### src/rtl/vc_arb_pkg.sv
// Shared types and constants for the VC transmit-path arbiter.
package vc_arb_pkg;

    // Arbiter control states.
    typedef enum logic [1:0] {
        StReset  = 2'd0,
        StInit   = 2'd1,
        StIdle   = 2'd2,
        StActive = 2'd3
    } arb_state_e;

    localparam int unsigned DataWidthDefault   = 6;
    localparam int unsigned DestBitDefault     = 4;
    localparam int unsigned UmbralWidthDefault = 4;

    // A head word is blocked when the destination it selects is almost full.
    function automatic logic dest_blocked(logic dest, logic d0_af, logic d1_af);
        return dest ? d1_af : d0_af;
    endfunction

endpackage

### src/rtl/vc_arbiter_if.sv
// Bus between the arbiter, the two VC FIFOs, the two destination FIFOs and
// the threshold source. slave = arbiter side, master = environment side.
interface vc_arbiter_if
    import vc_arb_pkg::*;
#(
    parameter int unsigned DATA_WIDTH   = DataWidthDefault,
    parameter int unsigned UMBRAL_WIDTH = UmbralWidthDefault
);
    logic                    init;
    logic [UMBRAL_WIDTH-1:0] umbral_vc_in;
    logic [UMBRAL_WIDTH-1:0] umbral_d_in;
    logic [DATA_WIDTH-1:0]   vc0_head;
    logic [DATA_WIDTH-1:0]   vc1_head;
    logic                    vc0_empty;
    logic                    vc1_empty;
    logic                    d0_almost_full;
    logic                    d1_almost_full;
    logic                    vc0_pop;
    logic                    vc1_pop;
    logic                    d0_push;
    logic                    d1_push;
    logic [DATA_WIDTH-1:0]   data_out;
    logic [UMBRAL_WIDTH-1:0] umbral_vc_out;
    logic [UMBRAL_WIDTH-1:0] umbral_d_out;
    logic                    idle;

    modport slave (
        input  init, umbral_vc_in, umbral_d_in, vc0_head, vc1_head, vc0_empty, vc1_empty,
               d0_almost_full, d1_almost_full,
        output vc0_pop, vc1_pop, d0_push, d1_push, data_out, umbral_vc_out, umbral_d_out, idle
    );

    modport master (
        output init, umbral_vc_in, umbral_d_in, vc0_head, vc1_head, vc0_empty, vc1_empty,
               d0_almost_full, d1_almost_full,
        input  vc0_pop, vc1_pop, d0_push, d1_push, data_out, umbral_vc_out, umbral_d_out, idle
    );

endinterface

### src/rtl/vc_arb_sel.sv
// Eligibility and grant selection between VC0 and VC1.
// Default build: strict priority, VC0 over VC1.
// ARB_WRR_EN defined: weighted round robin, W0 VC0 grants then W1 VC1 grants.
module vc_arb_sel
    import vc_arb_pkg::*;
#(
    parameter int unsigned W0 = 3,
    parameter int unsigned W1 = 1
) (
    input  logic clk,
    input  logic reset,
    input  logic credit_clr,
    input  logic grant_en,
    input  logic vc0_empty,
    input  logic vc1_empty,
    input  logic vc0_dest,
    input  logic vc1_dest,
    input  logic d0_almost_full,
    input  logic d1_almost_full,
    output logic vc0_grant,
    output logic vc1_grant
);
    logic vc0_elig, vc1_elig;

    assign vc0_elig = !vc0_empty && !dest_blocked(vc0_dest, d0_almost_full, d1_almost_full);
    assign vc1_elig = !vc1_empty && !dest_blocked(vc1_dest, d0_almost_full, d1_almost_full);

`ifdef ARB_WRR_EN
    localparam int unsigned CredW = $clog2(((W0 > W1) ? W0 : W1) + 1);

    logic [CredW-1:0] cred0_q, cred0_d, cred1_q, cred1_d;

    // Grant the credit owner when eligible, otherwise hand the turn over early.
    always_comb begin
        cred0_d   = cred0_q;
        cred1_d   = cred1_q;
        vc0_grant = 1'b0;
        vc1_grant = 1'b0;
        if (grant_en) begin
            if (cred0_q != '0) begin
                if (vc0_elig) begin
                    vc0_grant = 1'b1;
                    cred0_d   = cred0_q - CredW'(1);
                end else begin
                    cred0_d = '0;
                    if (vc1_elig) begin
                        vc1_grant = 1'b1;
                        if (cred1_q != '0) cred1_d = cred1_q - CredW'(1);
                    end
                end
            end else begin
                if (vc1_elig) begin
                    vc1_grant = 1'b1;
                    if (cred1_q != '0) cred1_d = cred1_q - CredW'(1);
                end else begin
                    cred1_d = '0;
                    vc0_grant = vc0_elig;
                end
            end
        end
        if ((cred0_d == '0) && (cred1_d == '0)) begin
            cred0_d = CredW'(W0);
            cred1_d = CredW'(W1);
        end
    end

    // Credit counters reload outside the grant states.
    always_ff @(posedge clk) begin
        if (!reset || credit_clr) begin
            cred0_q <= CredW'(W0);
            cred1_q <= CredW'(W1);
        end else begin
            cred0_q <= cred0_d;
            cred1_q <= cred1_d;
        end
    end
`else
    logic        unused_ctrl;
    logic [31:0] unused_w;

    assign unused_ctrl = ^{clk, reset, credit_clr};
    assign unused_w    = W0 + W1;

    assign vc0_grant = grant_en && vc0_elig;
    assign vc1_grant = grant_en && vc1_elig && !vc0_elig;
`endif

endmodule

### src/rtl/vc_arbiter.sv
// Transmit-path arbiter: pops one VC head per cycle and pushes it into D0/D1
// one cycle later, latches thresholds during init, and reports link idle.
// Optional macro ARB_WRR_EN selects weighted round robin in vc_arb_sel.
module vc_arbiter
    import vc_arb_pkg::*;
#(
    parameter int unsigned DATA_WIDTH   = DataWidthDefault,
    parameter int unsigned DEST_BIT     = DestBitDefault,
    parameter int unsigned UMBRAL_WIDTH = UmbralWidthDefault,
    parameter int unsigned W0           = 3,
    parameter int unsigned W1           = 1
) (
    input logic         clk,
    input logic         reset,
    vc_arbiter_if.slave bus
);
    arb_state_e              state_q, state_d;
    logic                    grant_en;
    logic                    vc0_grant, vc1_grant, any_grant;
    logic [DATA_WIDTH-1:0]   grant_word;
    logic [DATA_WIDTH-1:0]   data_q;
    logic                    push0_q, push1_q;
    logic [UMBRAL_WIDTH-1:0] umbral_vc_q, umbral_d_q;

    // Grants only happen once the link is out of reset and init.
    assign grant_en   = (state_q == StIdle) || (state_q == StActive);
    assign any_grant  = vc0_grant || vc1_grant;
    assign grant_word = vc0_grant ? bus.vc0_head : bus.vc1_head;

    vc_arb_sel #(
        .W0 (W0),
        .W1 (W1)
    ) u_sel (
        .clk            (clk),
        .reset          (reset),
        .credit_clr     (!grant_en),
        .grant_en       (grant_en),
        .vc0_empty      (bus.vc0_empty),
        .vc1_empty      (bus.vc1_empty),
        .vc0_dest       (bus.vc0_head[DEST_BIT]),
        .vc1_dest       (bus.vc1_head[DEST_BIT]),
        .d0_almost_full (bus.d0_almost_full),
        .d1_almost_full (bus.d1_almost_full),
        .vc0_grant      (vc0_grant),
        .vc1_grant      (vc1_grant)
    );

    // Next-state logic; init overrides every state.
    always_comb begin
        state_d = state_q;
        case (state_q)
            StReset:  state_d = bus.init ? StInit : StIdle;
            StInit:   if (!bus.init) state_d = StIdle;
            StIdle:   if (!bus.vc0_empty || !bus.vc1_empty) state_d = StActive;
            StActive: if (bus.vc0_empty && bus.vc1_empty && !any_grant) state_d = StIdle;
            default:  state_d = StReset;
        endcase
        if (bus.init) state_d = StInit;
    end

    // State register.
    always_ff @(posedge clk) begin
        if (!reset) state_q <= StReset;
        else        state_q <= state_d;
    end

    // Push strobes and data register; a grant becomes a push one cycle later.
    always_ff @(posedge clk) begin
        if (!reset) begin
            push0_q <= 1'b0;
            push1_q <= 1'b0;
            data_q  <= '0;
        end else begin
            push0_q <= any_grant && !grant_word[DEST_BIT];
            push1_q <= any_grant && grant_word[DEST_BIT];
            if (any_grant) data_q <= grant_word;
        end
    end

    // Threshold latches follow the inputs only while in INIT.
    always_ff @(posedge clk) begin
        if (!reset) begin
            umbral_vc_q <= '0;
            umbral_d_q  <= '0;
        end else if (state_q == StInit) begin
            umbral_vc_q <= bus.umbral_vc_in;
            umbral_d_q  <= bus.umbral_d_in;
        end
    end

    assign bus.vc0_pop       = vc0_grant;
    assign bus.vc1_pop       = vc1_grant;
    assign bus.d0_push       = push0_q;
    assign bus.d1_push       = push1_q;
    assign bus.data_out      = data_q;
    assign bus.umbral_vc_out = umbral_vc_q;
    assign bus.umbral_d_out  = umbral_d_q;
    assign bus.idle          = (state_q == StIdle);

endmodule
### src/flat_wrapper.sv
// flat-port wrapper written by rule: the top's interface ports become plain ports
module vc_arbiter_flat import vc_arb_pkg::*;
#(
    parameter int unsigned DATA_WIDTH   = DataWidthDefault,
    parameter int unsigned DEST_BIT     = DestBitDefault,
    parameter int unsigned UMBRAL_WIDTH = UmbralWidthDefault,
    parameter int unsigned W0           = 3,
    parameter int unsigned W1           = 1
)
  (clk, reset, bus_init, bus_umbral_vc_in, bus_umbral_d_in, bus_vc0_head, bus_vc1_head, bus_vc0_empty, bus_vc1_empty, bus_d0_almost_full, bus_d1_almost_full, bus_vc0_pop, bus_vc1_pop, bus_d0_push, bus_d1_push, bus_data_out, bus_umbral_vc_out, bus_umbral_d_out, bus_idle);
  vc_arbiter_if #(.DATA_WIDTH(DATA_WIDTH), .UMBRAL_WIDTH(UMBRAL_WIDTH)) bus_i ();
  input logic clk;
  input logic reset;
  input wire logic [$bits(bus_i.init)-1:0] bus_init;
  input wire logic [$bits(bus_i.umbral_vc_in)-1:0] bus_umbral_vc_in;
  input wire logic [$bits(bus_i.umbral_d_in)-1:0] bus_umbral_d_in;
  input wire logic [$bits(bus_i.vc0_head)-1:0] bus_vc0_head;
  input wire logic [$bits(bus_i.vc1_head)-1:0] bus_vc1_head;
  input wire logic [$bits(bus_i.vc0_empty)-1:0] bus_vc0_empty;
  input wire logic [$bits(bus_i.vc1_empty)-1:0] bus_vc1_empty;
  input wire logic [$bits(bus_i.d0_almost_full)-1:0] bus_d0_almost_full;
  input wire logic [$bits(bus_i.d1_almost_full)-1:0] bus_d1_almost_full;
  output wire logic [$bits(bus_i.vc0_pop)-1:0] bus_vc0_pop;
  output wire logic [$bits(bus_i.vc1_pop)-1:0] bus_vc1_pop;
  output wire logic [$bits(bus_i.d0_push)-1:0] bus_d0_push;
  output wire logic [$bits(bus_i.d1_push)-1:0] bus_d1_push;
  output wire logic [$bits(bus_i.data_out)-1:0] bus_data_out;
  output wire logic [$bits(bus_i.umbral_vc_out)-1:0] bus_umbral_vc_out;
  output wire logic [$bits(bus_i.umbral_d_out)-1:0] bus_umbral_d_out;
  output wire logic [$bits(bus_i.idle)-1:0] bus_idle;
  assign bus_i.init = bus_init;
  assign bus_i.umbral_vc_in = bus_umbral_vc_in;
  assign bus_i.umbral_d_in = bus_umbral_d_in;
  assign bus_i.vc0_head = bus_vc0_head;
  assign bus_i.vc1_head = bus_vc1_head;
  assign bus_i.vc0_empty = bus_vc0_empty;
  assign bus_i.vc1_empty = bus_vc1_empty;
  assign bus_i.d0_almost_full = bus_d0_almost_full;
  assign bus_i.d1_almost_full = bus_d1_almost_full;
  assign bus_vc0_pop = bus_i.vc0_pop;
  assign bus_vc1_pop = bus_i.vc1_pop;
  assign bus_d0_push = bus_i.d0_push;
  assign bus_d1_push = bus_i.d1_push;
  assign bus_data_out = bus_i.data_out;
  assign bus_umbral_vc_out = bus_i.umbral_vc_out;
  assign bus_umbral_d_out = bus_i.umbral_d_out;
  assign bus_idle = bus_i.idle;
  vc_arbiter #(.DATA_WIDTH(DATA_WIDTH), .DEST_BIT(DEST_BIT), .UMBRAL_WIDTH(UMBRAL_WIDTH), .W0(W0), .W1(W1)) u_core (.clk(clk), .reset(reset), .bus(bus_i));
endmodule
### config.mk
export PLATFORM = asap7
export DESIGN_NAME = vc_arbiter_flat
export DESIGN_NICKNAME = d
export VERILOG_FILES = /design/src/rtl/vc_arb_pkg.sv /design/src/rtl/vc_arbiter_if.sv /design/src/rtl/vc_arb_sel.sv /design/src/rtl/vc_arbiter.sv /design/src/flat_wrapper.sv
export SDC_FILE = /design/constraint.sdc
export NUM_CORES = 1
export LEC_CHECK = 0
export BUFFER_PORTS_ARGS = -buffer_cell BUFx2_ASAP7_75t_R
export CAP_MARGIN = 5
export CORE_MARGIN = 1.5
export CORE_UTILIZATION = 51
export CORNER = TC
export CTS_BUF_LIST = BUFx4_ASAP7_75t_R BUFx8_ASAP7_75t_R BUFx16f_ASAP7_75t_R
export CTS_CLUSTER_SIZE = 25
export DETAILED_ROUTE_END_ITERATION = 8
export PLACE_DENSITY = 0.93
export SLEW_MARGIN = 15
export SYNTH_ARGS = -nofsm -noshare
export SYNTH_HDL_FRONTEND = slang
export SYNTH_SLANG_ARGS = --single-unit
### constraint.sdc
# times in ps, capacitances in fF
create_clock -name clk -period 585 [get_ports clk]
set_clock_uncertainty 10 [all_clocks]
set_input_delay 29.25 -clock clk [delete_from_list [all_inputs] [get_ports clk]]
set_output_delay 29.25 -clock clk [all_outputs]
set_load 1 [all_outputs]
* Word level (Yosys, flattened, before mapping)
Index checks and enable logic that the tools add are counted.
** Storage, ports and cells
- Register bits :: 18
- Input bits :: 27
- Output and inout port bits :: 19
- Word-level logic and storage cells :: 46
** Cells by class
- Equal/unequal tests :: 7
- Multiplexer cells :: 7
- Bitwise logic cells :: 1
- Reduce and logical (&&, ||, !) cells :: 24
** Operator list (count)
- logical AND 1 bit :: 9
- logical NOT 1 bit :: 7
- two-way mux 6 bit :: 1
- case mux 2 bit (3 select lines) :: 1
- equality test 2 bit (second input constant) :: 2
- two-way mux 2 bit :: 2
- AND reduction 2 bit :: 2
- OR reduction 2 bit :: 2
- logical OR 1 bit :: 3
- two-way mux 1 bit :: 3
- != test 3 x 2 -> 1 bit (second input constant) :: 1
- != test 3 bit (second input constant) :: 1
- equality test 2 x 1 -> 1 bit (second input constant) :: 1
- logical NOT 2 bit :: 1
- != test 2 x 1 -> 1 bit (second input constant) :: 1
- != test 2 bit (second input constant) :: 1
- inverter 1 bit :: 1

* Logic depth before layout (Yosys ltp)
Gate-level depths: netlist of run 1.
- Depth after elaboration :: 11
- Mapped depth :: 7
- Gate-level depth less buffers :: 6

* Hierarchy
Synthesis of run 1 repeated with hierarchy kept, for this count alone.
** Unflattened totals
- Cells, all modules :: 106
- Area total of the unflattened synthesis :: 12.962 µm²
** Modules (own cells, without submodules)
- vc_arbiter :: times used 1, cells each 97, area an instance 12.101 µm², sequential area each 5.249 µm²
- vc_arb_sel :: times used 1, cells each 9, area an instance 0.860 µm², sequential area each 0.000 µm²

* Worst setup path after synthesis of run 1
Ideal clock, no wire load.
- Kind :: flip-flop to flip-flop
- Start point :: reg u_core.state_q[1]
- End point :: reg u_core.push1_q (netlist: u_core.bus.d1_push)
- Library setup time :: 21.0 ps
- Data arrival time :: 188.6 ps
- Data required time :: 554.0 ps
- Setup slack :: 365.4 ps
- Cell stages (with the launch flop) :: 8
- Path buffers :: 2
- Period minus slack after synthesis :: 219.6 ps
- Path through :: DFFHQNx1 BUFx4f NOR2x1 NAND2x2 INVx4 BUFx12f OR4x1 AOI21x1
** Between the ends
- Elaborated cells on any way between the ends :: 9
- Classes of those cells :: eq/ne: 2; mux: 1; reduce/logical: 6
** RTL lines
- start: declaration :: RTL line vc_arbiter.sv:17 : arb_state_e state_q, state_d;
- start signal: assignment :: RTL line vc_arbiter.sv:63 : if (!reset) state_q <= StReset;
- start signal: assignment :: RTL line vc_arbiter.sv:64 : else state_q <= state_d;
- equality test 2 bit :: RTL line vc_arbiter.sv:26 : assign grant_en = (state_q == StIdle) || (state_q == StActive);
- logical OR 1 bit * :: RTL line vc_arbiter.sv:26
- logical AND 1 bit * :: RTL line vc_arb_sel.sv:84 : assign vc0_grant = grant_en && vc0_elig;
- net bus_vc0_pop :: RTL line flat_wrapper.sv:23 : output wire logic [$bits(bus_i.vc0_pop)-1:0] bus_vc0_pop;
- two-way mux 6 bit / logical OR 1 bit (equally long branches) :: RTL line vc_arbiter.sv:28, vc_arbiter.sv:27
- logical AND 1 bit * :: RTL line vc_arbiter.sv:75 : push1_q <= any_grant && grant_word[DEST_BIT];
- end signal: assignment :: RTL line vc_arbiter.sv:75
- end: declaration :: RTL line vc_arbiter.sv:22 : logic push0_q, push1_q;
Mark *: on every way through the listed nets, which the timed path passes. The rest lies on a longest branch.
A chain may end at the register's enable or synchronous reset.

* Final worst setup path of run 1
- Start point :: reg u_core.state_q[1]
- End point :: out bus_vc1_pop
** Between the ends
- Cells in the longest elaborated chain, start to end :: 4
- Elaborated cells on any way between the ends :: 5
- Classes of those cells :: eq/ne: 2; reduce/logical: 3
** RTL lines
- equality test 2 bit :: RTL line vc_arbiter.sv:26
- logical OR 1 bit * :: RTL line vc_arbiter.sv:26
- logical AND 1 bit * (2 in series) :: RTL line vc_arb_sel.sv:85 : assign vc1_grant = grant_en && vc1_elig && !vc0_elig;
- end: declaration :: RTL line flat_wrapper.sv:24 : output wire logic [$bits(bus_i.vc1_pop)-1:0] bus_vc1_pop;
Every way passes the cells marked *; elsewhere a longest branch is shown, timed or not.

==> impl_results.md, run 1 <==
* Sink Count at 18
* Leak at approximately 16 nW
* Worst slew pin tran at approximately 110 ps
* Switching share of total power at 24.3%
* Worst Setup Start Kind: register
* First-pass GRT wire length at 469 µm
* Sequential power share at 51.5%
* Final max-slew violation count at 0
* MaxCap Viol Count at 0
* Critical Path Start: u_core.state_q[1]
* Mapped cell area at approximately 13 µm²
* Critical path endpoint category: output pin
* CP bufs+invs at 2
* DIE HEIGHT at 7.99 µm
* Setup bufs post-CTS at 0
* CP Data Arrival Time at 276 ps
* Hold path startpoint: bus_vc0_empty
* Gr ovfl total at 0
* TritonCTS clock tree: done
* Clk buf depth at 2
* GR Util All Layers at under 10%
* CTS hold repair buffers at 5
* DRC at 0
* Initial Utilization at ~53%
* Detail Placement HPWL at roughly 240 µm
* Fmax at around 3.2 GHz
* IO Port Bufs at 45
* Final clock period utilization by the worst path at 53.8%
* Drt wl/cell at roughly 1.5 µm
* Clk network pwr share at roughly 25%
* Die X at around 8 µm
* Layout cell share with drive strength beyond 1 at 58.8%
* Worst r2r src: u_core.state_q[1]
* Root Driver: BUFx4
* Hold Path Class: input port to register
* Fin area at about 18 µm²
* Final Hold Fails at 0
* Clock-pin slew on the worst setup and hold paths at around 20 ps
* Pwr dens at 4330 mW/mm²
* Synth Instances at just under 100
* Setup TNS at 0 ps
* Die area at 63.8 µm²
* Final wirelength at 298 µm
* Vias per cell at 5.68
* Crit Path Class: register to output pin
* #FFs+latches synth at 18
* Status: complete, no violations
* Filler cells at roughly 140
* WP data required at between 500 and 600 ps
* H-tree depth at 1
* Switching Power at around 19 µW
* Syn Nets at roughly 130
* Synth cell types at 23
* Core area at ~24 µm²
* Cell Rows at 18
* DP Area at 16.5 µm²
* Pre-antenna DRT Iters at 2
* CP delay by family, top: flip-flops
* Pin count of the biggest net entering global routing at 17
* CP Cell Sequence: NOR2x1 -> NAND2x2 -> INVx4 -> NOR2x1 -> BUFx2
* Top cell by count, worst path: NOR2x1
* CTS Buf Count at 3
* CP max-delay cell: DFFHQNx1
* ANT nets after route at 0
* Nets@finish at between 150 and 200
* CTS resizes at 0
* Area Overhead vs Synth at 42.2%
* Max_slew headroom at between 60% and 70%
* Crit-path max cell delay at approximately 100 ps
* Num ports at 46
* Unrepaired setup endpoints after global routing: false
* Int Power at about 60 µW
* Vias in the first global route at approximately 1000
* Setup-failing EPs final at 0
* Combinational share of power at approximately a quarter
* Mapped Avg Cell Area at ~0.13 µm²
* Gpl congestion at 0.516
* Minimum clock period at 315 ps
* Worst VDD drop at between 2000 and 2500 µV
* ANT cells at 0
* Worst-Skew Late Latency at between 40 and 50 ps
* Yosys warning total at 1
* CP max FO at 15
* Post-synthesis sequential area ratio at between 40% and 50%
* Final Util at between 70 and 80%
* Routed via count at 1113
* Final Total Pwr at 78.2 µW
* Drt initial violations at 34
==> kinds of logic (layout without fill, tap and decap cells) <==
group | after synthesis | count (layout) | synth area share (%)
compound gates | 35 | 35 | 32.2
buf+inv | 27 | 88 | 12.5
simple gates | 19 | 19 | 13.9
flops | 18 | 18 | 41.4
==> path summary, 6_finish.rpt <==
check / endpoint / cells after the start / slack [ps]
max reg2reg: u_core.bus.d1_push / 6 / 298
min: u_core.bus.d0_push / 3 / 0.8
min reg2reg: u_core.bus.umbral_vc_out[0] / 3 / 85
max: bus_vc1_pop / 5 / 270
==> cell usage in the layout (no fill, tap or decap) <==
| master | count |
|---|---|
| AND2x2 | 7 |
| AO211x2 | 1 |
| AO21x1 | 9 |
| AO221x1 | 4 |
| AO221x2 | 1 |
| AO32x1 | 1 |
| AOI21x1 | 4 |
| BUFx2 | 62 |
| BUFx4 | 3 |
| DFFHQNx1 | 18 |
| INVx1 | 21 |
| INVx2 | 1 |
| INVx4 | 1 |
| NAND2x1 | 3 |
| NAND2x2 | 1 |
| NOR2x1 | 4 |
| OA211x2 | 14 |
| OA21x2 | 1 |
| OR2x2 | 1 |
| OR3x1 | 1 |
| OR4x1 | 1 |
| OR4x2 | 1 |
==> power by group through the flow <==
| stage | logic (mW) | clock network (mW) | registers, mW |
|---|---|---|---|
| final | 0.0184 | 0.0195 | 0.0402 |
| after global routing | 0.0195 | 0.0209 | 0.0402 |
| after CTS | 0.0172 | 0.0196 | 0.0402 |
| after detailed placement | 0.0166 | 0 | 0.0416 |
| after global placement | 0.0164 | 0 | 0.0416 |
| after floorplan | 0.0109 | 0 | 0.0411 |
==> registers in the layout, indices dropped and copies added (netlist names) <==
name                      cells
u_core.bus.d1_push            1
u_core.bus.umbral_vc_out      4
u_core.bus.umbral_d_out       4
u_core.bus.data_out           6
u_core.state_q                2
u_core.bus.d0_push            1
==> routing by layer <==
metal  routed length [µm]  track usage, %  up-vias
M1                      -               -      459
M2                    119            11.6      574
M3                    132            9.76       66
M4                     32            3.50       14
M5                     14            1.46        0
M6                      0               0        0
M7                      0               0        -
==> through the flow <==
stage,setup WS [ps],std cells,hold slack (ps)
6_report,270,196,0.792
5_1_grt,259,196,0.439
4_1_cts,271,184,0.135
3_5_place_dp,314,176,45.7
3_3_place_gp,319,176,45.4
2_1_floorplan,365,99,26.8
==> Yosys cell counts <==
cell | count | area [µm²]
INVx1 | 21 | 0.919
DFFHQNx1 | 18 | 5.25
OA211x2 | 14 | 1.63
AO21x1 | 9 | 0.787
AND2x2 | 7 | 0.612
AO221x1 | 4 | 0.583
AOI21x1 | 4 | 0.467
NOR2x1 | 4 | 0.350
NAND2x1 | 3 | 0.262
BUFx2 | 2 | 0.146
AO211x2 | 1 | 0.233
AO221x2 | 1 | 0.160
AO32x1 | 1 | 0.117
BUFx12f | 1 | 0.262
BUFx4f | 1 | 0.117
INVx2 | 1 | 0.0583
INVx4 | 1 | 0.0875
NAND2x2 | 1 | 0.146
OA21x2 | 1 | 0.102
OR2x2 | 1 | 0.0875
OR3x1 | 1 | 0.0875
OR4x1 | 1 | 0.102
OR4x2 | 1 | 0.117
==> worst min-delay path, cell delays in order <==
cell	delay, ps
BUFx2	17
OR4x2	19
AOI21x1	10
==> layout make-up <==
| type | count | area (µm²) | share of cell area [%] |
|---|---|---|---|
| multi-input cells | 54 | 5.85 | 32.4 |
| flip-flops and latches | 18 | 5.25 | 29.1 |
| repair buffers | 62 | 4.52 | 25.1 |
| inverters | 23 | 1.06 | 5.90 |
| well taps | 36 | 1.05 | 5.82 |
| clock buffers | 3 | 0.306 | 1.70 |
(Power assumes the default switching activity.)
==> inputs of run 2 (changes only) <==
--- a/config.mk
+++ b/config.mk
@@ -8,12 +8,12 @@
 export BUFFER_PORTS_ARGS = -buffer_cell BUFx2_ASAP7_75t_R
 export CAP_MARGIN = 5
 export CORE_MARGIN = 1.5
-export CORE_UTILIZATION = 51
+export CORE_UTILIZATION = 47
 export CORNER = TC
 export CTS_BUF_LIST = BUFx4_ASAP7_75t_R BUFx8_ASAP7_75t_R BUFx16f_ASAP7_75t_R
 export CTS_CLUSTER_SIZE = 25
 export DETAILED_ROUTE_END_ITERATION = 8
-export PLACE_DENSITY = 0.93
+export PLACE_DENSITY = 0.88
 export SLEW_MARGIN = 15
 export SYNTH_ARGS = -nofsm -noshare
 export SYNTH_HDL_FRONTEND = slang
==> constraint.sdc (replaced) <==
# times in ps, capacitances in fF
create_clock -name clk -period 298 [get_ports clk]
set_clock_uncertainty 10 [all_clocks]
set_input_delay 14.9 -clock clk [delete_from_list [all_inputs] [get_ports clk]]
set_output_delay 14.9 -clock clk [all_outputs]
set_load 1 [all_outputs]
==> run 2 against run 1 <==
Net effect:
- register-to-register slack lost 240 ps
- clock-buffer cell count grew 1
- die area grew 5.3%
- first-iteration DRC count grew 26%
- combinational power grew 110%
- worst hold slack lost 0.12 ps
- total power grew 110%
- utilization grew 0.16 points
- cell area grew 3.5%
- via count grew 3.2%
- sequential share of layout area shrank 0.98 points
- critical path type unchanged
- highest routed layer unchanged
==> impl_results.md, run 2 (synthesis gave the netlist of run 1 again) <==
* Wire length on M2 at approximately 100 µm
* IO Port Bufs at between 40 and 50
* Unrepaired setup endpoints after global routing: false
* CP bufs+invs at 2
* TritonCTS clock tree: done
* Nets@finish at approximately 200
* Crit-path max cell delay at 70 ps
* Final Util at 74.9%
* Layout cell share with drive strength beyond 1 at between 60 and 70%
* Area taken by flip-flops and latches at 5.25 µm²
* GR M3 Demand/Resource at 11.1%
* Num ports at 46
* CP Data Arrival Time at between 200 and 250 ps
* Fmax at 4.01 GHz
* CP max FO at 11
* Final Total Pwr at between 150 and 200 µW
* Routed via count at about 1100
* Worst slew pin tran at 70.9 ps
* Area Overhead vs Synth at 47.1%
* Final Hold Fails at 0
* Pre-antenna DRT Iters at 2
* Grt M2 use at a little over a tenth
* GR Layer Usage M4 at between 2 and 2.5%
* Final wirelength at slightly above 300 µm
* Multi-input gate area at about 6 µm²
* Gr ovfl total at 0
* Final max-slew violation count at 0
* Worst-Skew Late Latency at between 50 and 60 ps
* Clock-pin slew on the worst setup and hold paths at ~21 ps
* Gpl congestion at between 0.4 and 0.5
* Initial Utilization at between 50% and 60%
* GR Util All Layers at 5.45%
* CTS resizes at 0
* Detail Placement HPWL at between 200 and 250 µm
* Vias per cell at between 5 and 6
* Filler cells at 138
* Drt wl/cell at around 1.5 µm
* Hold Path Class: input port to register
* CP delay by family, top: flip-flops
* Worst VDD drop at around 5800 µV
* Status: complete, no violations
* Die X at around 8.2 µm
* Leak at around 17 nW
* Worst Setup Start Kind: register
* Vias in the first global route at 1101
* Setup bufs post-CTS at 0
* Pin count of the biggest net entering global routing at 17
* Largest register FFs at 6
* Critical path endpoint category: output pin
* Busiest grt layer: M3
* DIE HEIGHT at between 8 and 9 µm
* ANT cells at 0
* ANT nets after route at 0
* Commonest non-fill, non-tap cell in the layout: BUFx2
* M3 routed WL at between 100 and 150 µm
* MaxCap Viol Count at 0
* WP data required at 273 ps
* Drt initial violations at 43
* Top cell by count, worst path: NOR2x1
* Max_slew headroom at between 70 and 80%
* CP Cell Sequence: NOR2x1 -> NAND2x2 -> INVx4 -> NOR2x1 -> BUFx2
* Core area at around 25 µm²
* CTS Buf Count at 3
* Root Driver: BUFx4
* Sink Count at 18
* H-tree depth at 1
* Die area at roughly 67 µm²
* Setup TNS at 0 ps
* Final clock period utilization by the worst path at a little over four fifths
* Hold_ws at 0.675 ps
* Most frequent cells in the layout: BUFx2 (67), INVx1 (21), DFFHQNx1 (18)
* Pwr dens at approximately 9000 mW/mm²
* Clk buf depth at 2
* First-pass GRT wire length at approximately 490 µm
* Cell Rows at 18
* Setup-failing EPs final at 0
* M4 wirelength from detailed routing at just under 30 µm
* CP max-delay cell: DFFHQNx1
* CTS hold repair buffers at 22
* Fin area at between 15 and 20 µm²
* DRC at 0
* Crit Path Class: register to output pin
* Minimum clock period at ~250 ps
* DP Area at around 17 µm²
-- run 2: cell count changes in the layout (fill, tap and decap cells not counted), sizes merged --
cell | before | now
BUF | 65 | 72
-- run 2: per-stage QoR --
step           worst slack (ps)  cells
3_3_place_gp               80.0    177
5_1_grt                    38.4    203
3_5_place_dp               77.3    177
6_report                   48.3    203
4_1_cts                    48.8    203
2_1_floorplan              78.4     99
-- run 2: final cells by class --
class / count / area share, %
clock buffers: 4 / 2.58
inverters: 23 / 5.70
multi-input cells: 54 / 31.3
well taps: 36 / 5.62
repair buffers: 68 / 26.6
flip-flops and latches: 18 / 28.1
-- run 2: worst paths after layout --
path / from / cells after the start / endpoint / slack, ps
min reg2reg: u_core.bus.umbral_d_out[1] / 3 / u_core.bus.umbral_d_out[1] / 85
max reg2reg: u_core.state_q[1] / 6 / u_core.bus.d1_push / 60
min: bus_vc0_empty / 4 / u_core.bus.d0_push / 0.7
max: u_core.state_q[1] / 5 / bus_vc1_pop / 48
-- run 2: report_power, final --
part           switching [mW]  internal [mW]  total (mW)  leakage (nW)
Combinational          0.0163         0.0220      0.0383          12.0
Sequential            0.00143         0.0768      0.0782          4.03
Clock                  0.0219         0.0294      0.0513         0.597
-- run 2: metal layers --
| metal | up-vias | share of wire [%] |
|---|---|---|
| M1 | 472 | - |
| M2 | 574 | 34 |
| M3 | 72 | 47 |
| M4 | 31 | 9.5 |
| M5 | 0 | 8.8 |
| M6 | 0 | 0 |
| M7 | - | 0 |
-- run 2: worst min-delay path, stage by stage --
cell and delay, ps:
BUFx2 16, OR4x2 18, AOI21x1 9, BUFx2 18
==> inputs of run 3 (changes only) <==
--- a/config.mk
+++ b/config.mk
@@ -8,12 +8,12 @@
 export BUFFER_PORTS_ARGS = -buffer_cell BUFx2_ASAP7_75t_R
 export CAP_MARGIN = 5
 export CORE_MARGIN = 1.5
-export CORE_UTILIZATION = 47
+export CORE_UTILIZATION = 42
 export CORNER = TC
 export CTS_BUF_LIST = BUFx4_ASAP7_75t_R BUFx8_ASAP7_75t_R BUFx16f_ASAP7_75t_R
 export CTS_CLUSTER_SIZE = 25
 export DETAILED_ROUTE_END_ITERATION = 8
-export PLACE_DENSITY = 0.88
+export PLACE_DENSITY = 0.84
 export SLEW_MARGIN = 15
 export SYNTH_ARGS = -nofsm -noshare
 export SYNTH_HDL_FRONTEND = slang
==> constraint.sdc (replaced) <==
# times in ps, capacitances in fF
create_clock -name clk -period 220 [get_ports clk]
set_clock_uncertainty 10 [all_clocks]
set_input_delay 11 -clock clk [delete_from_list [all_inputs] [get_ports clk]]
set_output_delay 11 -clock clk [all_outputs]
set_load 1 [all_outputs]
==> run 3 against run 2 <==
Net effect:
- the flow now finishes with violations (setup timing)
- sequential share of layout area is 3.1 points lower
- worst hold slack improved by 1.3 ps
- global-route usage is 0.37 points higher
- final cell count grew 14%
- critical path type is now register to register
- largest power group unchanged
==> impl_results.md, run 3 (synthesis gave the netlist of run 1 again) <==
* Setup TNS at -101 ps
* Final max-slew violation count at 0
* Hold EP: u_core.bus.d0_push
* CP bufs+invs at 1
* Hold_ws at slightly below 2 ps
* Gpl congestion at slightly below 0.5
* Core area at 28.0 µm²
* Wire length on M2 at ~120 µm
* Hold Path Class: input port to register
* Crit-path max cell delay at about 66 ps
* Pin count of the biggest net entering global routing at 17
* Clock-pin slew on the worst setup and hold paths at around 21 ps
* Die X at between 8 and 9 µm
* Leak at 19.8 nW
* Fmax at 4.24 GHz
* CP delay by family, top: compound AO/OA/AOI/OAI gates
* PnR worst setup slack at -15.6 ps
* Hold Path Cell Cnt at 4
* Critical Path Start: u_core.state_q[1]
* Gr ovfl total at 0
* CTS Buf Count at 3
* WP data required at ~260 ps
* Commonest non-fill, non-tap cell in the layout: BUFx2
* Final clock period utilization by the worst path at 107%
* CP Data Arrival Time at ~270 ps
* Drt initial violations at 35
* Worst-Skew Late Latency at 51 ps
* Die area at around 72 µm²
* Largest register FFs at 6
* TritonCTS clock tree: done
* Final Util at 74.9%
* Worst r2r src: u_core.state_q[1]
* H-tree depth at 1
* Status: finished, violations left
* ANT cells at 0
* Final wirelength at about 360 µm
* Pre-CTS setup slack at -0.589 ps
* Minimum clock period at 236 ps
* First-pass GRT wire length at approximately 530 µm
* Vias per cell at around 5.4
* DIE HEIGHT at ~8.5 µm
* Crit Path Class: register to register
* Vias in the first global route at 1235
* Sink Count at 18
* RR Endpoint: u_core.bus.data_out[3]
* Worst VDD drop at 7310 µV
* M4 wirelength from detailed routing at about 29 µm
* Layout cell share with drive strength beyond 1 at ~66%
* Worst Setup Start Kind: register
* Clk buf depth at 2
* Hold path startpoint: bus_d0_almost_full
* Initial Utilization at a little under half
* Num ports at 46
* GR Util All Layers at approximately 5.8%
* Nets@finish at between 200 and 250
* CP max-delay cell: DFFHQNx1
* Routed via count at 1264
* Filler cells at 141
* Cell Rows at 19
* Most frequent cells in the layout: BUFx2 (83), INVx1 (21), DFFHQNx1 (18)
* R2R setup slack at -16 ps
* Worst slew pin tran at roughly 72 ps
* Pwr dens at about 11000 mW/mm²
* DRC at 0
* Pre-antenna DRT Iters at 2
* Root Driver: BUFx4
* Area Overhead vs Synth at 65.3%
* Setup-failing EPs final at 10
* MaxCap Viol Count at 0
* CP max FO at 4
* M3 routed WL at approximately 170 µm
* Final Hold Fails at 0
* Unrepaired setup endpoints after global routing: true
* Drt wl/cell at between 1.5 and 2 µm
* Max_slew headroom at 77.5%
* Detail Placement HPWL at about 240 µm
* Critical path endpoint category: register
* R2R cell count at 5
* CP Cell Sequence: OR2x2 -> AO211x2 -> BUFx3 -> AO221x2 -> OA211x2
* IO Port Bufs at 45
* ANT nets after route at 0
* Violated checks: setup timing
* Final Total Pwr at 237 µW
==> run 3: cell types whose count changed in the layout (fill, tap and decap cells not counted), sizes merged <==
cell	change
BUF	+27
==> run 3: worst reg2reg max path, stage delays in order (launching register included) <==
cell      delay, ps
DFFHQNx1         66
OR2x2            33
AO211x2          31
BUFx3            22
AO221x2          34
OA211x2          35
==> run 3: what timing repair did <==
action	CTS	global route
hold buffers	40	0
resized for setup	1	3
hold endpoints to repair	17	0
setup buffers	2	6
pin swaps	3	8
endpoints found under the setup margin	3	10
==> run 3: area by class of cell <==
cell class              instances  area (µm²)  share of cell area, %
inverters                      23        1.06                   5.08
multi-input cells              54        5.90                   28.2
clock buffers                   4       0.481                   2.29
repair buffers                 95        7.16                   34.1
well taps                      38        1.11                   5.29
flip-flops and latches         18        5.25                   25.0
==> run 3: power by group <==
part           total [mW]  switching [mW]  internal, mW  leakage (nW)
Sequential          0.106         0.00190         0.104          4.03
Clock              0.0700          0.0302        0.0398         0.597
Combinational      0.0608          0.0247        0.0361          15.2
==> run 3: metrics by stage <==
step	std cells	cell area, µm²
2_1_floorplan	99	12.7
3_3_place_gp	180	16.7
3_5_place_dp	180	16.7
4_1_cts	226	20.3
5_1_grt	232	21.0
6_report	232	21.0
==> run 3: metal layers <==
metal	up-vias	GRT usage, %	part of all wire, %
M1	526	-	-
M2	623	11.3	34
M7	-	0	0
M4	29	1.70	8.1
M5	0	3.22	9.2
M6	0	0	0
M3	86	12.1	48
==> run 3: worst max path at each step <==
| stage | cells after the start | to | slack, ps |
|---|---|---|---|
| 2_1_floorplan | 7 | u_core.bus.d1_push | 0.4 |
| 5_1_grt | 7 | u_core.bus.d0_push | -20 |
| 6_report | 5 | u_core.bus.data_out[3] | -16 |
| 3_5_place_dp | 4 | u_core.bus.data_out[3] | -0.6 |
| 3_3_place_gp | 4 | u_core.bus.data_out[3] | 4 |
| 4_1_cts | 4 | bus_vc1_pop | -9 |
